`src/rtl/jtag_scan_master.sv`:
```
// jtag_scan_master: host-side JTAG driver that walks a TAP through
// IR/DR scans and resets, returning the captured TDO bits.
module jtag_scan_master #(
   parameter int MAX_LEN = 32,
   parameter int LEN_W   = 6
) (
   input  logic               TCLK,
   input  logic               TRSTN,
   input  logic               cmd_valid,
   output logic               cmd_ready,
   input  logic [1:0]         cmd_op,
   input  logic [LEN_W-1:0]   cmd_len,
   input  logic [MAX_LEN-1:0] cmd_data,
   output logic               rsp_valid,
   input  logic               rsp_ready,
   output logic [MAX_LEN-1:0] rsp_data,
   output logic               TMS,
   output logic               TDI,
   input  logic               TDO,
   output logic               busy
);

   localparam int CW = LEN_W + 1;

   typedef enum logic [3:0] {
      TLR   = 4'd0,  IDLE  = 4'd1,
      SELDR = 4'd2,  CAPDR = 4'd3,
      SHDR  = 4'd4,  EX1DR = 4'd5,
      PAUDR = 4'd6,  EX2DR = 4'd7,
      UPDR  = 4'd8,  SELIR = 4'd9,
      CAPIR = 4'd10, SHIR  = 4'd11,
      EX1IR = 4'd12, PAUIR = 4'd13,
      EX2IR = 4'd14, UPIR  = 4'd15
   } tap_t;

   typedef enum logic [2:0] {
      C_START, C_WAIT, C_IDLE, C_SCAN, C_RSP
   } ctl_t;

   tap_t               tap_q, tap_d;
   ctl_t               ctl_q, ctl_d;
   logic               ir_q, ir_d;
   logic               rs_q, rs_d;
   logic [CW-1:0]      len_q, len_d;
   logic [CW-1:0]      cnt_q, cnt_d;
   logic [CW-1:0]      tot, eff_len;
   logic [LEN_W-1:0]   rcnt_q, rcnt_d;
   logic [MAX_LEN-1:0] sreg_q, sreg_d;
   logic [MAX_LEN-1:0] rsp_q, rsp_d;
   logic               tms_q, tms_d;
   logic               tdi_q, tdi_d;
   logic               rv_q, rv_d;
   logic [1:0]         stk;

   function automatic tap_t tap_next(
      input tap_t s,
      input logic t
   );
      unique case (s)
         TLR:     return t ? TLR   : IDLE;
         IDLE:    return t ? SELDR : IDLE;
         SELDR:   return t ? SELIR : CAPDR;
         CAPDR:   return t ? EX1DR : SHDR;
         SHDR:    return t ? EX1DR : SHDR;
         EX1DR:   return t ? UPDR  : PAUDR;
         PAUDR:   return t ? EX2DR : PAUDR;
         EX2DR:   return t ? UPDR  : SHDR;
         UPDR:    return t ? SELDR : IDLE;
         SELIR:   return t ? TLR   : CAPIR;
         CAPIR:   return t ? EX1IR : SHIR;
         SHIR:    return t ? EX1IR : SHIR;
         EX1IR:   return t ? UPIR  : PAUIR;
         PAUIR:   return t ? EX2IR : PAUIR;
         EX2IR:   return t ? UPIR  : SHIR;
         default: return t ? SELDR : IDLE;
      endcase
   endfunction

   // {shift, tms} for step k of a command
   function automatic logic [1:0] step(
      input logic          ir,
      input logic          rs,
      input logic [CW-1:0] len,
      input logic [CW-1:0] k
   );
      logic [CW-1:0] pre;
      pre = ir ? CW'(4) : CW'(3);
      if (rs)
         return {1'b0, k < CW'(5)};
      else if (k < pre)
         return {1'b0, (k == '0) ||
                       (ir && k == CW'(1))};
      else if (k < pre + len)
         return {1'b1, k == pre + len - CW'(1)};
      else
         return {1'b0, k == pre + len};
   endfunction

   always_comb begin
      if (cmd_len == '0)
         eff_len = CW'(1);
      else if ({1'b0, cmd_len} > CW'(MAX_LEN))
         eff_len = CW'(MAX_LEN);
      else
         eff_len = {1'b0, cmd_len};
   end

   assign tot = rs_q ? CW'(6)
              : len_q + (ir_q ? CW'(6) : CW'(5));

   always_comb begin
      ctl_d  = ctl_q;
      ir_d   = ir_q;
      rs_d   = rs_q;
      len_d  = len_q;
      cnt_d  = cnt_q;
      rcnt_d = rcnt_q;
      sreg_d = sreg_q;
      rsp_d  = rsp_q;
      rv_d   = rv_q;
      tms_d  = 1'b0;
      tdi_d  = 1'b0;
      stk    = '0;
      tap_d  = tap_next(tap_q, tms_q);
      unique case (ctl_q)
         C_START: ctl_d = C_WAIT;
         C_WAIT:  ctl_d = C_IDLE;
         C_IDLE: begin
            if (cmd_valid) begin
               ir_d   = cmd_op == 2'd1;
               rs_d   = cmd_op[1];
               len_d  = eff_len;
               sreg_d = cmd_data;
               rsp_d  = '0;
               rcnt_d = '0;
               cnt_d  = CW'(1);
               stk    = step(cmd_op == 2'd1,
                             cmd_op[1],
                             eff_len, '0);
               tms_d  = stk[0];
               ctl_d  = C_SCAN;
            end
         end
         C_SCAN: begin
            // TAP consumes TDI bit i on this edge
            if (tap_q == SHDR || tap_q == SHIR) begin
               rsp_d  = rsp_q |
                  ({{(MAX_LEN-1){1'b0}}, TDO}
                   << rcnt_q);
               rcnt_d = rcnt_q + LEN_W'(1);
            end
            if (cnt_q == tot) begin
               rv_d  = 1'b1;
               ctl_d = C_RSP;
            end else begin
               stk   = step(ir_q, rs_q, len_q, cnt_q);
               tms_d = stk[0];
               if (stk[1]) begin
                  tdi_d  = sreg_q[0];
                  sreg_d = sreg_q >> 1;
               end
               cnt_d = cnt_q + CW'(1);
            end
         end
         C_RSP: begin
            if (rsp_ready) begin
               rv_d  = 1'b0;
               ctl_d = C_IDLE;
            end
         end
         default: ctl_d = C_START;
      endcase
   end

   always_ff @(posedge TCLK or negedge TRSTN) begin
      if (!TRSTN) begin
         tap_q  <= TLR;
         ctl_q  <= C_START;
         ir_q   <= 1'b0;
         rs_q   <= 1'b0;
         len_q  <= '0;
         cnt_q  <= '0;
         rcnt_q <= '0;
         sreg_q <= '0;
         rsp_q  <= '0;
         rv_q   <= 1'b0;
         tms_q  <= 1'b1;
         tdi_q  <= 1'b0;
      end else begin
         tap_q  <= tap_d;
         ctl_q  <= ctl_d;
         ir_q   <= ir_d;
         rs_q   <= rs_d;
         len_q  <= len_d;
         cnt_q  <= cnt_d;
         rcnt_q <= rcnt_d;
         sreg_q <= sreg_d;
         rsp_q  <= rsp_d;
         rv_q   <= rv_d;
         tms_q  <= tms_d;
         tdi_q  <= tdi_d;
      end
   end

   assign cmd_ready = ctl_q == C_IDLE;
   assign busy      = ctl_q == C_SCAN;
   assign rsp_valid = rv_q;
   assign rsp_data  = rsp_q;
   assign TMS       = tms_q;
   assign TDI       = tdi_q;

endmodule
```
`config.mk`:
```
export PLATFORM = asap7
export DESIGN_NAME = jtag_scan_master
export DESIGN_NICKNAME = d
export VERILOG_FILES = /design/src/rtl/jtag_scan_master.sv
export SDC_FILE = /design/constraint.sdc
export NUM_CORES = 1
export LEC_CHECK = 0
export ABC_AREA = 1
export BUFFER_PORTS_ARGS = -buffer_cell BUFx2_ASAP7_75t_R
export CORE_ASPECT_RATIO = 0.5
export CORE_UTILIZATION = 60
export CORNER = BC
export CTS_CLUSTER_DIAMETER = 20
export DETAILED_ROUTE_END_ITERATION = 16
export GPL_TIMING_DRIVEN = 0
export PLACE_DENSITY = 0.82
export SYNTH_ARGS = -nofsm -noshare
export SYNTH_HDL_FRONTEND = slang
export SYNTH_SLANG_ARGS = --single-unit
```
`constraint.sdc`:
```
# times in ps, capacitances in fF
create_clock -name TCLK -period 350 [get_ports TCLK]
set_input_delay 70 -clock TCLK [delete_from_list [all_inputs] [get_ports TCLK]]
set_output_delay 70 -clock TCLK [all_outputs]
set_load 5 [all_outputs]
```
Yosys cells after proc, flatten, opt, wreduce, memory -nomap -nowiden

Cells that the tools add are included.

Add/sub/neg operators: 7
$lt $le $gt $ge: 6
Equality and inequality tests: 27
Shift-type cells: 1
Muxes and demuxes: 53
Bitwise gates (word level): 1
Reductions and logical operators: 19

Operator list:

| operator                                                           | count |
|---|---|
| 32-bit 2-to-1 mux                                                  | 5 |
| 32-bit case mux with 2 select lines                                | 2 |
| 4-bit case mux with 11 select lines                                | 1 |
| 32-bit OR                                                          | 1 |
| 1-bit by 6-bit << shifter with 32-bit output                       | 1 |
| 7-bit 2-to-1 mux                                                   | 4 |
| 4-bit == test, second input constant                               | 6 |
| 7-bit == test                                                      | 3 |
| 7-bit logical NOT                                                  | 3 |
| 3-bit 2-to-1 mux                                                   | 7 |
| 2-bit 2-to-1 mux                                                   | 9 |
| 6-bit 2-to-1 mux                                                   | 3 |
| 4-bit by 3-bit == test with 1-bit output, second input constant    | 4 |
| 4-bit 2-to-1 mux                                                   | 4 |
| 3-bit case mux with 5 select lines                                 | 1 |
| 3-bit by 7-bit adder with 7-bit output                             | 2 |
| 7-bit case mux with 2 select lines                                 | 1 |
| 7-bit by 1-bit subtractor with 7-bit output, second input constant | 2 |
| 1-bit 2-to-1 mux                                                   | 13 |
| 6-bit case mux with 2 select lines                                 | 1 |
| 3-bit AND reduction                                                | 4 |
| 4-bit by 2-bit == test with 1-bit output, second input constant    | 2 |
| 7-bit by 1-bit adder with 7-bit output, second input constant      | 1 |
| 7-bit by 3-bit adder with 7-bit output                             | 1 |
| 24 further kinds                                                   | 33 |

Register bits: 96
Output and inout port bits: 37
Word-level logic and storage cells: 126

Longest topological paths before layout

Gate-level depths: netlist of run 1.

Word-level depth: 12
Gate-level depth with buffers: 14
Depth with buffers taken out: 13

Worst setup path after synthesis of run 1

Ideal clock, no wire load.

Path kind: register to register
Start: register len_q[2]
End: register sreg_q[17]
Library setup time: 15.0 ps
Data arrival time: 277.1 ps
Required time: 335.0 ps
Slack: 57.9 ps
Stages on the path, launching flop included: 13
Buffers on the path: 1
Clock period less this slack: 292.1 ps
Cell sequence: DFFASRHQNx1 > INVx5 > OAI21x1 > OAI21x1 > INVx2 > OAI21x1 > INVx2 > OAI21x1 > NOR3x1 > OAI21x1 > BUFx12f > NAND3x2 > NAND2x2

Longest elaborated chain between the ends: 9
Elaborated cells between the ends (all ways): 13

RTL lines:

| element                                                           | line | text |
|---|---|---|
| from (decl)                                                       | 44   | `logic [CW-1:0] len_q, len_d;` |
| from (signal assigned)                                            | 194  | `len_q <= len_d;` |
| 3-bit by 7-bit adder with 7-bit output                            | 93   | `else if (k < pre + len)` |
| 7-bit less-than comparator                                        | 93   |  |
| 2-bit 2-to-1 mux                                                  | 93   |  |
| 2-bit 2-to-1 mux                                                  | 90   | `else if (k < pre)` |
| 2-bit 2-to-1 mux                                                  | 88   | `if (rs)` |
| 2-bit 2-to-1 mux                                                  | 152  | `if (cnt_q == tot) begin` |
| 2-bit 2-to-1 mux                                                  | 125  | `unique case (ctl_q)` |
| 2-bit by 1-bit inequality test with 1-bit output (no source line) | n/a  |  |
| 4-bit AND reduction (no source line) (*)                          | n/a  |  |
| to (signal assigned)                                              | 197  | `sreg_q <= sreg_d;` |
| to (decl)                                                         | 48   | `logic [MAX_LEN-1:0] sreg_q, sreg_d;` |

Every way passes the cells marked *; elsewhere a longest branch is shown, timed or not. The select of a mux whose other input is x is not followed.
A chain may end at the register's enable or synchronous reset.

Worst setup path in the final report of run 1

Start: register len_q[2]
End: register sreg_q[14]

The elaborated chain is that of the path after synthesis.

==> flow_metrics.tcl, run 1 <==
set metrics [dict create \
    holdCritPathClass "primary input to async pin" \
    areaGrowthSynthToFinish_pct 13.49 \
    overflow 0 \
    whs_ps 28.18 \
    crit_family "compound AO/OA/AOI/OAI gates" \
    r2r_slack_ps 21 \
    fin_skew_ps 4.316 \
    grt_pass1_wl_um 3351 \
    worst_setup_path_start_kind "flop" \
    yosys_warnings 1 \
    synth_top_flop_cell "DFFASRHQNx1" \
    wl_per_cell_um 1.927 \
    synthSimpleGateAreaFrac_pct 34.74 \
    syn_area_um2 108.2 \
    finalSetupTns_ps 0 \
    cts_resized 0 \
    reg2reg_from "len_q[2]" \
    firstDrtPassIters 2 \
    cp.arrival_ps 364 \
    cts-root-buf "BUFx4" \
    fin_crit_sh_pct 93.89 \
    io_buffer_count 81 \
    ant_nets 0 \
    setup_viol 0 \
    cpMaxStageDelayCell "DFFASRHQNx1" \
    yosysMostFrequentCell "INVx1" \
    avgViaCountPerCell 7.082 \
    seq_area_frac_synth_pct 33.29 \
    ir_worst_vdd_uv 6845 \
    num-fill-cells 925 \
    max_stage_delay_ps 65 \
    fin_crit_ps 328.6 \
    synth.top_cells.by_area "DFFASRHQNx1 (33%), NAND3x2 (8.1%), OAI21x1 (7.5%), INVx1 (5.0%), NAND2x2 (4.4%)" \
    grt_pass1_vias 7004 \
    synthTopCellsByCount "INVx1 (124), DFFASRHQNx1 (95), OAI21x1 (70)" \
    io_pins 82 \
    yosysUniqueCellTypes 39 \
    synthXorXnorAreaFrac_pct 1.927 \
    pwr_density_cell_nw_per_um2 22130 \
    start_util_pct 62.18 \
    final_util_pct 70.56 \
    cts_hold_buf 0 \
    synth_cells 796 \
    ys_async_sr_fraction_pct 100.0 \
    postSynthAreaPerCell_um2 0.1359 \
    cts_max_path_buffers 2 \
    hold_viol_final 0 \
    synth_comb_area_leader "simple AND/OR/NAND/NOR gates" \
    tightest_slew_ps 96.82 \
    dp_hpwl_um 1607 \
    routed_wl_um 2039 \
    routedLengthm2_um 781 \
    outcome "completed" \
    setup.worst_path.end_class "flop" \
    gp_congestion 0.5584 \
    grt_max_degree 30 \
    place_inst 1042 \
    core-area_um2 174.0 \
    drc_errors 0 \
    synthAdderAreaFrac_pct 0 \
    path_cells "INVx5 > OAI21x1 > OAI21x1 > INVx2 > OAI21x1 > INVx2 > OAI21x1 > NOR3x1 > OAI21x1 > BUFx12f > NAND3x2 > NAND2x2" \
    vias 7493 \
    max-cap-violations 0 \
    worstSetupStartpoint "len_q[2]" \
    cp_max_fo 10 \
    postCtsSetupRepairBufs 0 \
    slew_violations 0 \
    diodes 0 \
    numCtsBuffers 9 \
    synth-compound-area-share_pct 20.07 \
    ys_seq_elements 95 \
    rsz0062_at_grt "no" \
    max_freq_ghz 3.043 \
    path_buf_inv 4 \
    layoutNonFillerInstCount 1058 \
    grt_use_total_pct 10.60 \
    wl_m4_um 242 \
    worst-setup-path-type "flop to flop" \
    wl_m3_um 973 \
    clock_latency_ps 51 \
    cts_tree "done" \
    synth_largest_area_cell "DFFASRHQNx1" \
    num_rows 34 \
    htreeDepth 3 \
    power_leakage_nw 68.48 \
    fin_nets 1030 \
    synth_top_area_share_pct 33.29 \
    maxSlewHeadroom_pct 69.74 \
    fp.dieH_um 11.50 \
    die_w_um 20.99 \
    drt-initial-drc-count 182 \
    cts.sinks 95 \
    drive_above_1_share_pct 32.93 \
    cp_common_cell "OAI21x1" \
    cts.clk_slew.worst_paths_ps 22 \
    cp.required_ps 386 \
    die-area_um2 241.3 \
]
==> logic make-up after synthesis <==
family	after synthesis
and+or+nand+nor	307
AOI/OAI and AO/OA	201
buffers and inverters	179
DFF	95
xor gates and xnor gates	13
other	1
==> cell type report <==
class / count / area [µm²] / area share, %
Clock inverter: 4 / 0.3353 / 0.2731
Clock buffer: 12 / 1.298 / 1.057
Timing Repair Buffer: 84 / 6.867 / 5.593
Sequential cell: 95 / 36.01 / 29.33
Tap cell: 68 / 1.983 / 1.615
Multi-Input combinational cell: 521 / 61.38 / 49.99
Tie cell: 95 / 4.155 / 3.384
Inverter: 129 / 5.788 / 4.714
Buffer: 50 / 4.957 / 4.038
==> state kept, by name, indices dropped and copies added, names as in the netlist, 3 cells and up <==
| register | cells |
|---|---|
| tap_q | 4 |
| sreg_q | 32 |
| rsp_data | 32 |
| ctl_q | 3 |
| len_q | 6 |
| cnt_q | 7 |
| rcnt_q | 6 |
==> metal layers <==
layer | GRT usage (%) | part of all wire (%)
M7 | 0 | 0
M6 | 0 | 0
M5 | 1.689 | 2.0
M4 | 3.253 | 12
M3 | 20.61 | 48
M2 | 26.49 | 38
==> layout by cell type, fill, tap and decap left out, drive strengths merged, types with 3 or more instances in the layout <==
master and n:
XOR2 12, AO21 44, OR5 4, OR4 3, AO22 5, BUF 146, OA21 42, NOR2 57
NAND3 51, DFFASRHQN 95, NOR3 5, AND2 46, INV 133, AND4 6, AOI21 31, TIEHI 95
AND5 10, OAI21 70, NAND2 82, AND3 41, AO32 4, OA211 3
==> power by group <==
group	switching (W)	internal, W
registers	0.0000711	0.000496
clock network	0.000144	0.0000953
logic	0.00122	0.000689
==> worst paths after layout <==
kind,cells past startpoint,to
max,12,sreg_q[14]
min,1,rsp_data[28]
max reg2reg,12,sreg_q[14]
min reg2reg,1,rsp_data[2]
max in group asynchronous,2,sreg_q[16]
min in group TCLK,2,ir_q
==> through the flow <==
stage	setup slack (ps)	cell area [µm²]	total power [W]
after detailed placement	32.77	121.1	0.002487
after floorplan	57.93	112.3	0.002286
after global routing	9.789	122.8	0.002817
final	21.38	122.8	0.002717
after CTS	27.76	122.8	0.002721
after global placement	35.94	120.2	0.002458
Note: power is estimated with default switching activity, not from simulation.
==> inputs of run 2 (changes only) <==
--- a/config.mk
+++ b/config.mk
@@ -5,10 +5,10 @@
 export SDC_FILE = /design/constraint.sdc
 export NUM_CORES = 1
 export LEC_CHECK = 0
-export ABC_AREA = 1
+export ABC_AREA = 0
 export BUFFER_PORTS_ARGS = -buffer_cell BUFx2_ASAP7_75t_R
 export CORE_ASPECT_RATIO = 0.5
-export CORE_UTILIZATION = 60
+export CORE_UTILIZATION = 59
 export CORNER = BC
 export CTS_CLUSTER_DIAMETER = 20
 export DETAILED_ROUTE_END_ITERATION = 16
==> run 2 against run 1 <==
Against the previous run:
- first-iteration DRC count rose by 8.2%
- global-route usage down 0.28 points
- die area shrank 19%
- non-clock buffer count shrank 12
- clock power shrank 2%
- power decreased by 35%
- count of clock-buffer cells in the layout fell by 2
- sequential share of layout area rose by 7.6 points
- worst hold slack worse by 4.6 ps
- register-to-register slack better by 51 ps
- critical path type is now flop to primary output
- largest cell class unchanged
==> flow_metrics.tcl, run 2 <==
set metrics [dict create \
    outcome "completed" \
    fin_skew_ps 5.107 \
    postCtsSetupRepairBufs 0 \
    diodes 0 \
    clock_latency_ps 51 \
    whs_ps 23.56 \
    fin_nets 836 \
    cp.required_ps 280 \
    wl_per_cell_um 1.930 \
    seq_area_frac_synth_pct 43.32 \
    ant_nets 0 \
    syn_area_um2 83.14 \
    grt_pass1_wl_um 2635 \
    ys_seq_elements 95 \
    ys_async_sr_fraction_pct 100.0 \
    synthXorXnorAreaFrac_pct 2.157 \
    grt_use_total_pct 10.32 \
    io_buffer_count 80 \
    avgViaCountPerCell 7.424 \
    dp_hpwl_um 1227 \
    cts-root-buf "BUFx4" \
    gp_congestion 0.5572 \
    tightest_slew_ps 64.46 \
    overflow 0 \
    cp_max_fo 10 \
    reg2reg_from "ctl_q[2]" \
    place_inst 838 \
    fp.dieH_um 10.39 \
    areaGrowthSynthToFinish_pct 17.27 \
    setup.worst_path.end_class "primary output" \
    wl_m4_um 206 \
    hold_viol_final 0 \
    holdCritPathClass "primary input to async pin" \
    yosys_warnings 1 \
    finalSetupTns_ps 0 \
    firstDrtPassIters 4 \
    num_rows 30 \
    die-area_um2 195.3 \
    fin_crit_ps 306.4 \
    cts_tree "done" \
    final_common_cell "INVx1" \
    synth.top_cells.by_area "DFFASRHQNx1 (43%), AO222x2 (6.5%), INVx1 (6.2%), AO21x1 (5.9%), OA21x2 (4.4%)" \
    switching_share_pct 43.28 \
    pwr-share-clk_pct 13.3 \
    cts.sinks 95 \
    synth-compound-area-share_pct 24.69 \
    reg2reg_depth 9 \
    synth_comb_area_leader "compound AO/OA/AOI/OAI gates" \
    max_freq_ghz 3.263 \
    routed_wl_um 1652 \
    synth_top_area_share_pct 43.32 \
    wl_m3_um 782 \
    drt-initial-drc-count 197 \
    drive_above_1_share_pct 34.55 \
    htreeDepth 3 \
    fin_crit_sh_pct 87.55 \
    reg2reg_to "rsp_data[7]" \
    power_frac_comb_pct 59.0 \
    power_leakage_nw 50.69 \
    worst_setup_path_start_kind "flop" \
    drc_errors 0 \
    cts_max_path_buffers 2 \
    synth_top_flop_cell "DFFASRHQNx1" \
    io_pins 82 \
    yosysUniqueCellTypes 43 \
    vias 6355 \
    slew_violations 0 \
    dp_slack_ps 69.93 \
    worst-setup-path-type "flop to primary output" \
    cts_resized 0 \
    core-area_um2 135.6 \
    p_switching_w 0.0007653 \
    final_cell_mix "INVx1 (117), BUFx2 (102), DFFASRHQNx1 (95), TIEHIx1 (95), AO21x1 (56)" \
    numCtsBuffers 9 \
    pwr_density_cell_nw_per_um2 18140 \
    routedLengthm2_um 595 \
    synthTopCellsByCount "INVx1 (117), DFFASRHQNx1 (95), AO21x1 (56)" \
    total_power_w 0.001768 \
    grt_max_degree 96 \
    setup_viol 0 \
    r2r_slack_ps 72 \
    maxSlewHeadroom_pct 79.86 \
    cp.arrival_ps 236 \
    synthSimpleGateAreaFrac_pct 18.68 \
    ir_worst_vdd_uv 5677 \
    p_int_w 0.001003 \
    max-cap-violations 0 \
    yosysMostFrequentCell "INVx1" \
    synth_cells 604 \
    grt_pass1_vias 5548 \
    synthAdderAreaFrac_pct 0.3157 \
    cts.clk_slew.worst_paths_ps 22 \
    synth_largest_area_cell "DFFASRHQNx1" \
    setup_slack_ps 43.56 \
    cts_hold_buf 0 \
    die_w_um 18.79 \
    seqPwrFrac_pct 27.8 \
    rsz0062_at_grt "no" \
    layoutNonFillerInstCount 856 \
    start_util_pct 61.31 \
    postSynthAreaPerCell_um2 0.1376 \
]
run 2: cell types whose count changed in the layout (fill, tap and decap cells not counted), sizes merged, moves of 17 or more:
cell,previous run,this run
AO222,0,31
NAND3,51,4
NOR2,57,21
AND4,6,23
OR3,1,18
AOI21,31,7
OAI21,70,10
NAND2,82,9
run 2: logic make-up after synthesis:
family,after synthesis
buffers and inverters,159
AO/OA/AOI/OAI,172
flip-flops,95
other,1
adder cells (fa/ha/maj),2
XOR/XNOR,11
AND/OR/NAND/NOR,164
run 2: layer usage:
metal  GRT usage (%)  share of wire (%)  up-vias
M4             2.896                 12       66
M6                 0                  0        0
M7                 0                  0        -
M3             19.48                 47      467
M2             25.41                 36     3451
M1                 -                  -     2371
M5             3.101                4.1        0
run 2: worst max-delay path by stage:
stage               from           to  slack [ps]  cells after the start
6_report        ctl_q[2]         busy          44                      6
5_1_grt         ctl_q[2]         busy          34                      6
4_1_cts         ctl_q[2]         busy          45                      6
3_5_place_dp   cmd_valid  rsp_data[7]          70                      7
3_3_place_gp   cmd_valid  rsp_data[7]          71                      7
2_1_floorplan   len_q[0]     cnt_q[1]          97                     10
run 2: worst max-delay path: stages, from the launching register on:
cell	delay, ps
DFFASRHQNx1	60
INVx1	16
OR3x1	22
BUFx3	21
INVx3	12
BUFx2	26
BUFx2	24
run 2: power groups by stage:
| stage | registers, W | clock network, W | logic, W |
|---|---|---|---|
| final | 0.000491 | 0.000235 | 0.00104 |
| after global routing | 0.000496 | 0.000246 | 0.00108 |
| after CTS | 0.000492 | 0.000235 | 0.00103 |
| after detailed placement | 0.000502 | 0 | 0.00103 |
| after global placement | 0.000500 | 0 | 0.00102 |
| after floorplan | 0.000494 | 0 | 0.000910 |
run 2: cell type report:
| cell class | count | area, µm² |
|---|---|---|
| fillers | 745 | 38.10 |
| clock buffers | 10 | 0.9914 |
| multi-input cells | 349 | 38.11 |
| flip-flops and latches | 95 | 36.01 |
| tie cells | 95 | 4.155 |
| well taps | 60 | 1.750 |
| clock inverters | 6 | 1.035 |
| plain buffers | 40 | 3.718 |
| inverters | 119 | 5.249 |
| repair buffers | 82 | 6.474 |
run 2: stage by stage:
stage          util, %  area, µm²
2_1_floorplan        -      87.25
3_3_place_gp     69.94      94.83
3_5_place_dp     69.94      94.83
4_1_cts          71.43      96.85
5_1_grt          71.90      97.50
6_report         71.90      97.50
==> inputs of run 3 (changes only) <==
==> config.mk (replaced) <==
export PLATFORM = asap7
export DESIGN_NAME = jtag_scan_master
export DESIGN_NICKNAME = d
export VERILOG_FILES = /design/src/rtl/jtag_scan_master.sv
export SDC_FILE = /design/constraint.sdc
export NUM_CORES = 1
export LEC_CHECK = 0
export ABC_AREA = 1
export BUFFER_PORTS_ARGS = -buffer_cell BUFx2_ASAP7_75t_R
export CORE_ASPECT_RATIO = 0.5
export CORE_UTILIZATION = 55
export CORNER = BC
export CTS_CLUSTER_DIAMETER = 10
export DETAILED_ROUTE_END_ITERATION = 16
export GPL_TIMING_DRIVEN = 0
export PLACE_DENSITY = 0.8
export SYNTH_ARGS = -nofsm -noshare
export SYNTH_HDL_FRONTEND = slang
export SYNTH_SLANG_ARGS = --single-unit
==> constraint.sdc (replaced) <==
# times in ps, capacitances in fF
create_clock -name TCLK -period 279 [get_ports TCLK]
set_input_delay 55.8 -clock TCLK [delete_from_list [all_inputs] [get_ports TCLK]]
set_output_delay 55.8 -clock TCLK [all_outputs]
set_load 5 [all_outputs]
==> run 3 against run 2 <==
Against the previous run:
- the flow now finishes with violations (setup timing)
- register-to-register slack got worse by 75 ps
- worst setup slack got worse by 46 ps
- sequential share of layout area decreased by 8.6 points
==> flow_metrics.tcl, run 3 (synthesized netlist as in run 1, its figures left out) <==
set metrics [dict create \
    outcome "finished, violations left" \
    violations "setup timing" \
    worst-setup-path-type "flop to flop" \
    holdCritPathClass "primary input to flop" \
    num_rows 36 \
    wl_m3_um 1041 \
    setup_viol 19 \
    cp_max_fo 7 \
    cts.clk_slew.worst_paths_ps 25 \
    dp_hpwl_um 1613 \
    cts.sinks 95 \
    tightest_slew_ps 131.4 \
    vias 7697 \
    setup_slack_ps -2.472 \
    layoutNonFillerInstCount 1095 \
    avgViaCountPerCell 7.029 \
    rsz0062_at_grt "yes" \
    die_w_um 21.83 \
    fp.dieH_um 11.92 \
    numCtsBuffers 9 \
    fin_nets 1064 \
    slew_violations 0 \
    pwr_density_cell_nw_per_um2 28460 \
    grt_pass1_wl_um 3436 \
    cts-root-buf "BUFx4" \
    fin_crit_ps 281.5 \
    drc_errors 0 \
    grt_max_degree 40 \
    hold_viol_final 0 \
    cts_max_path_buffers 2 \
    drive_above_1_share_pct 35.97 \
    areaGrowthSynthToFinish_pct 17.29 \
    num-fill-cells 968 \
    grt_pass1_vias 7238 \
    wl_m4_um 238 \
    worst_setup_path_start_kind "flop" \
    routed_wl_um 2146 \
    fin_skew_ps 5.023 \
    final_util_pct 66.05 \
    cp.arrival_ps 318 \
    gp_congestion 0.5525 \
    io_pins 82 \
    wl_per_cell_um 1.960 \
    htreeDepth 3 \
    final_cell_mix "INVx1 (120), BUFx2 (117), DFFASRHQNx1 (95), TIEHIx1 (95), OAI21x1 (70)" \
    finalSetupTns_ps -20.02 \
    ir_worst_vdd_uv 8374 \
    max_freq_ghz 3.553 \
    drt-initial-drc-count 122 \
    cts_hold_buf 0 \
    routedLengthm2_um 811 \
    start_util_pct 56.31 \
    maxSlewHeadroom_pct 58.95 \
    clock_latency_ps 51 \
    die-area_um2 260.2 \
    firstDrtPassIters 4 \
    grt_use_total_pct 10.19 \
    fin_crit_sh_pct 100.9 \
    setup.worst_path.end_class "flop" \
    final_common_cell "INVx1" \
    cp.required_ps 315 \
    ant_nets 0 \
    cts_tree "done" \
    diodes 0 \
    max-cap-violations 0 \
    power_leakage_nw 73.43 \
    core-area_um2 192.1 \
    overflow 0 \
    place_inst 1045 \
    io_buffer_count 81 \
]
run 3: cell count changes in the layout (fill, tap and decap cells not counted), sizes merged, moves of 24 or more:
cell   delta
AO222    -31
AOI21    +24
BUF      +47
NAND2    +73
NAND3    +47
NOR2     +36
OAI21    +60
run 3: metal layers:
metal	up-vias	part of all wire, %	GRT usage [%]
M2	4230	38	24.44
M3	488	49	20.35
M7	-	0	0
M5	0	2.6	1.866
M4	68	11	3.018
M6	0	0	0
M1	2911	-	-
run 3: final timing paths:
| check | endpoint | startpoint | cells after the start | slack (ps) |
|---|---|---|---|---|
| worst max-delay path | sreg_q[19] | ir_q | 15 | -2 |
| max in group asynchronous | TMS | TRSTN | 3 | 152 |
| worst max register to register | sreg_q[19] | ir_q | 15 | -2 |
| worst min-delay path | ir_q | cmd_op[0] | 2 | 13 |
| min in group asynchronous | rsp_data[27] | TRSTN | 1 | 24 |
| worst min register to register | rsp_data[2] | rsp_data[2] | 1 | 40 |
run 3: cell type report:
type | count | area, µm² | share of cell area, %
multi-input combinational | 521 | 61.75 | 48.66
sequential | 95 | 36.01 | 28.38
timing repair buffer | 118 | 10.41 | 8.204
inverter | 129 | 5.847 | 4.608
buffer | 50 | 5.045 | 3.976
tie | 95 | 4.155 | 3.275
tap | 72 | 2.100 | 1.655
clock buffer | 11 | 1.225 | 0.9652
clock inverter | 4 | 0.3499 | 0.2758
run 3: where the power goes:
group	leakage (nW)	internal, W	switching, W
sequential	10.2	0.000622	0.0000820
combinational	62.0	0.00101	0.00159
clock	1.22	0.000116	0.000183
run 3: metrics by stage:
| step | hold slack [ps] | area (µm²) | power [W] | setup slack (ps) |
|---|---|---|---|---|
| global route | 11.14 | 126.9 | 0.003739 | -11.21 |
| detailed placement | 40.14 | 121.0 | 0.003121 | -37.33 |
| global placement | 39.39 | 120.3 | 0.003087 | -34.49 |
| finish | 13.22 | 126.9 | 0.003611 | -2.472 |
| CTS | 13.22 | 125.0 | 0.003520 | -2.125 |
| floorplan | 30.01 | 112.3 | 0.002870 | -12.97 |
run 3: repair_timing:
item / in CTS / in global routing
endpoints found under the setup margin: 78 / 74
pin swaps: 6 / 23
setup buffers: 17 / 14
cloned: 3 / 1
gates resized for setup: 14 / 7
run 3: critical path, cell delays in order, from the launching register on:
cell and delay, ps:
DFFASRHQNx1 45, BUFx6f 17, NAND2x2 11, OAI21x1 9, BUFx6f 17, OAI21x1 22, INVx2 11, OAI21x1 17
INVx2 10, OAI21x1 15, NOR3x1 12, OAI21x1 12, BUFx6f 21, BUFx12f 18, NAND3x2 10, NAND2x2 8
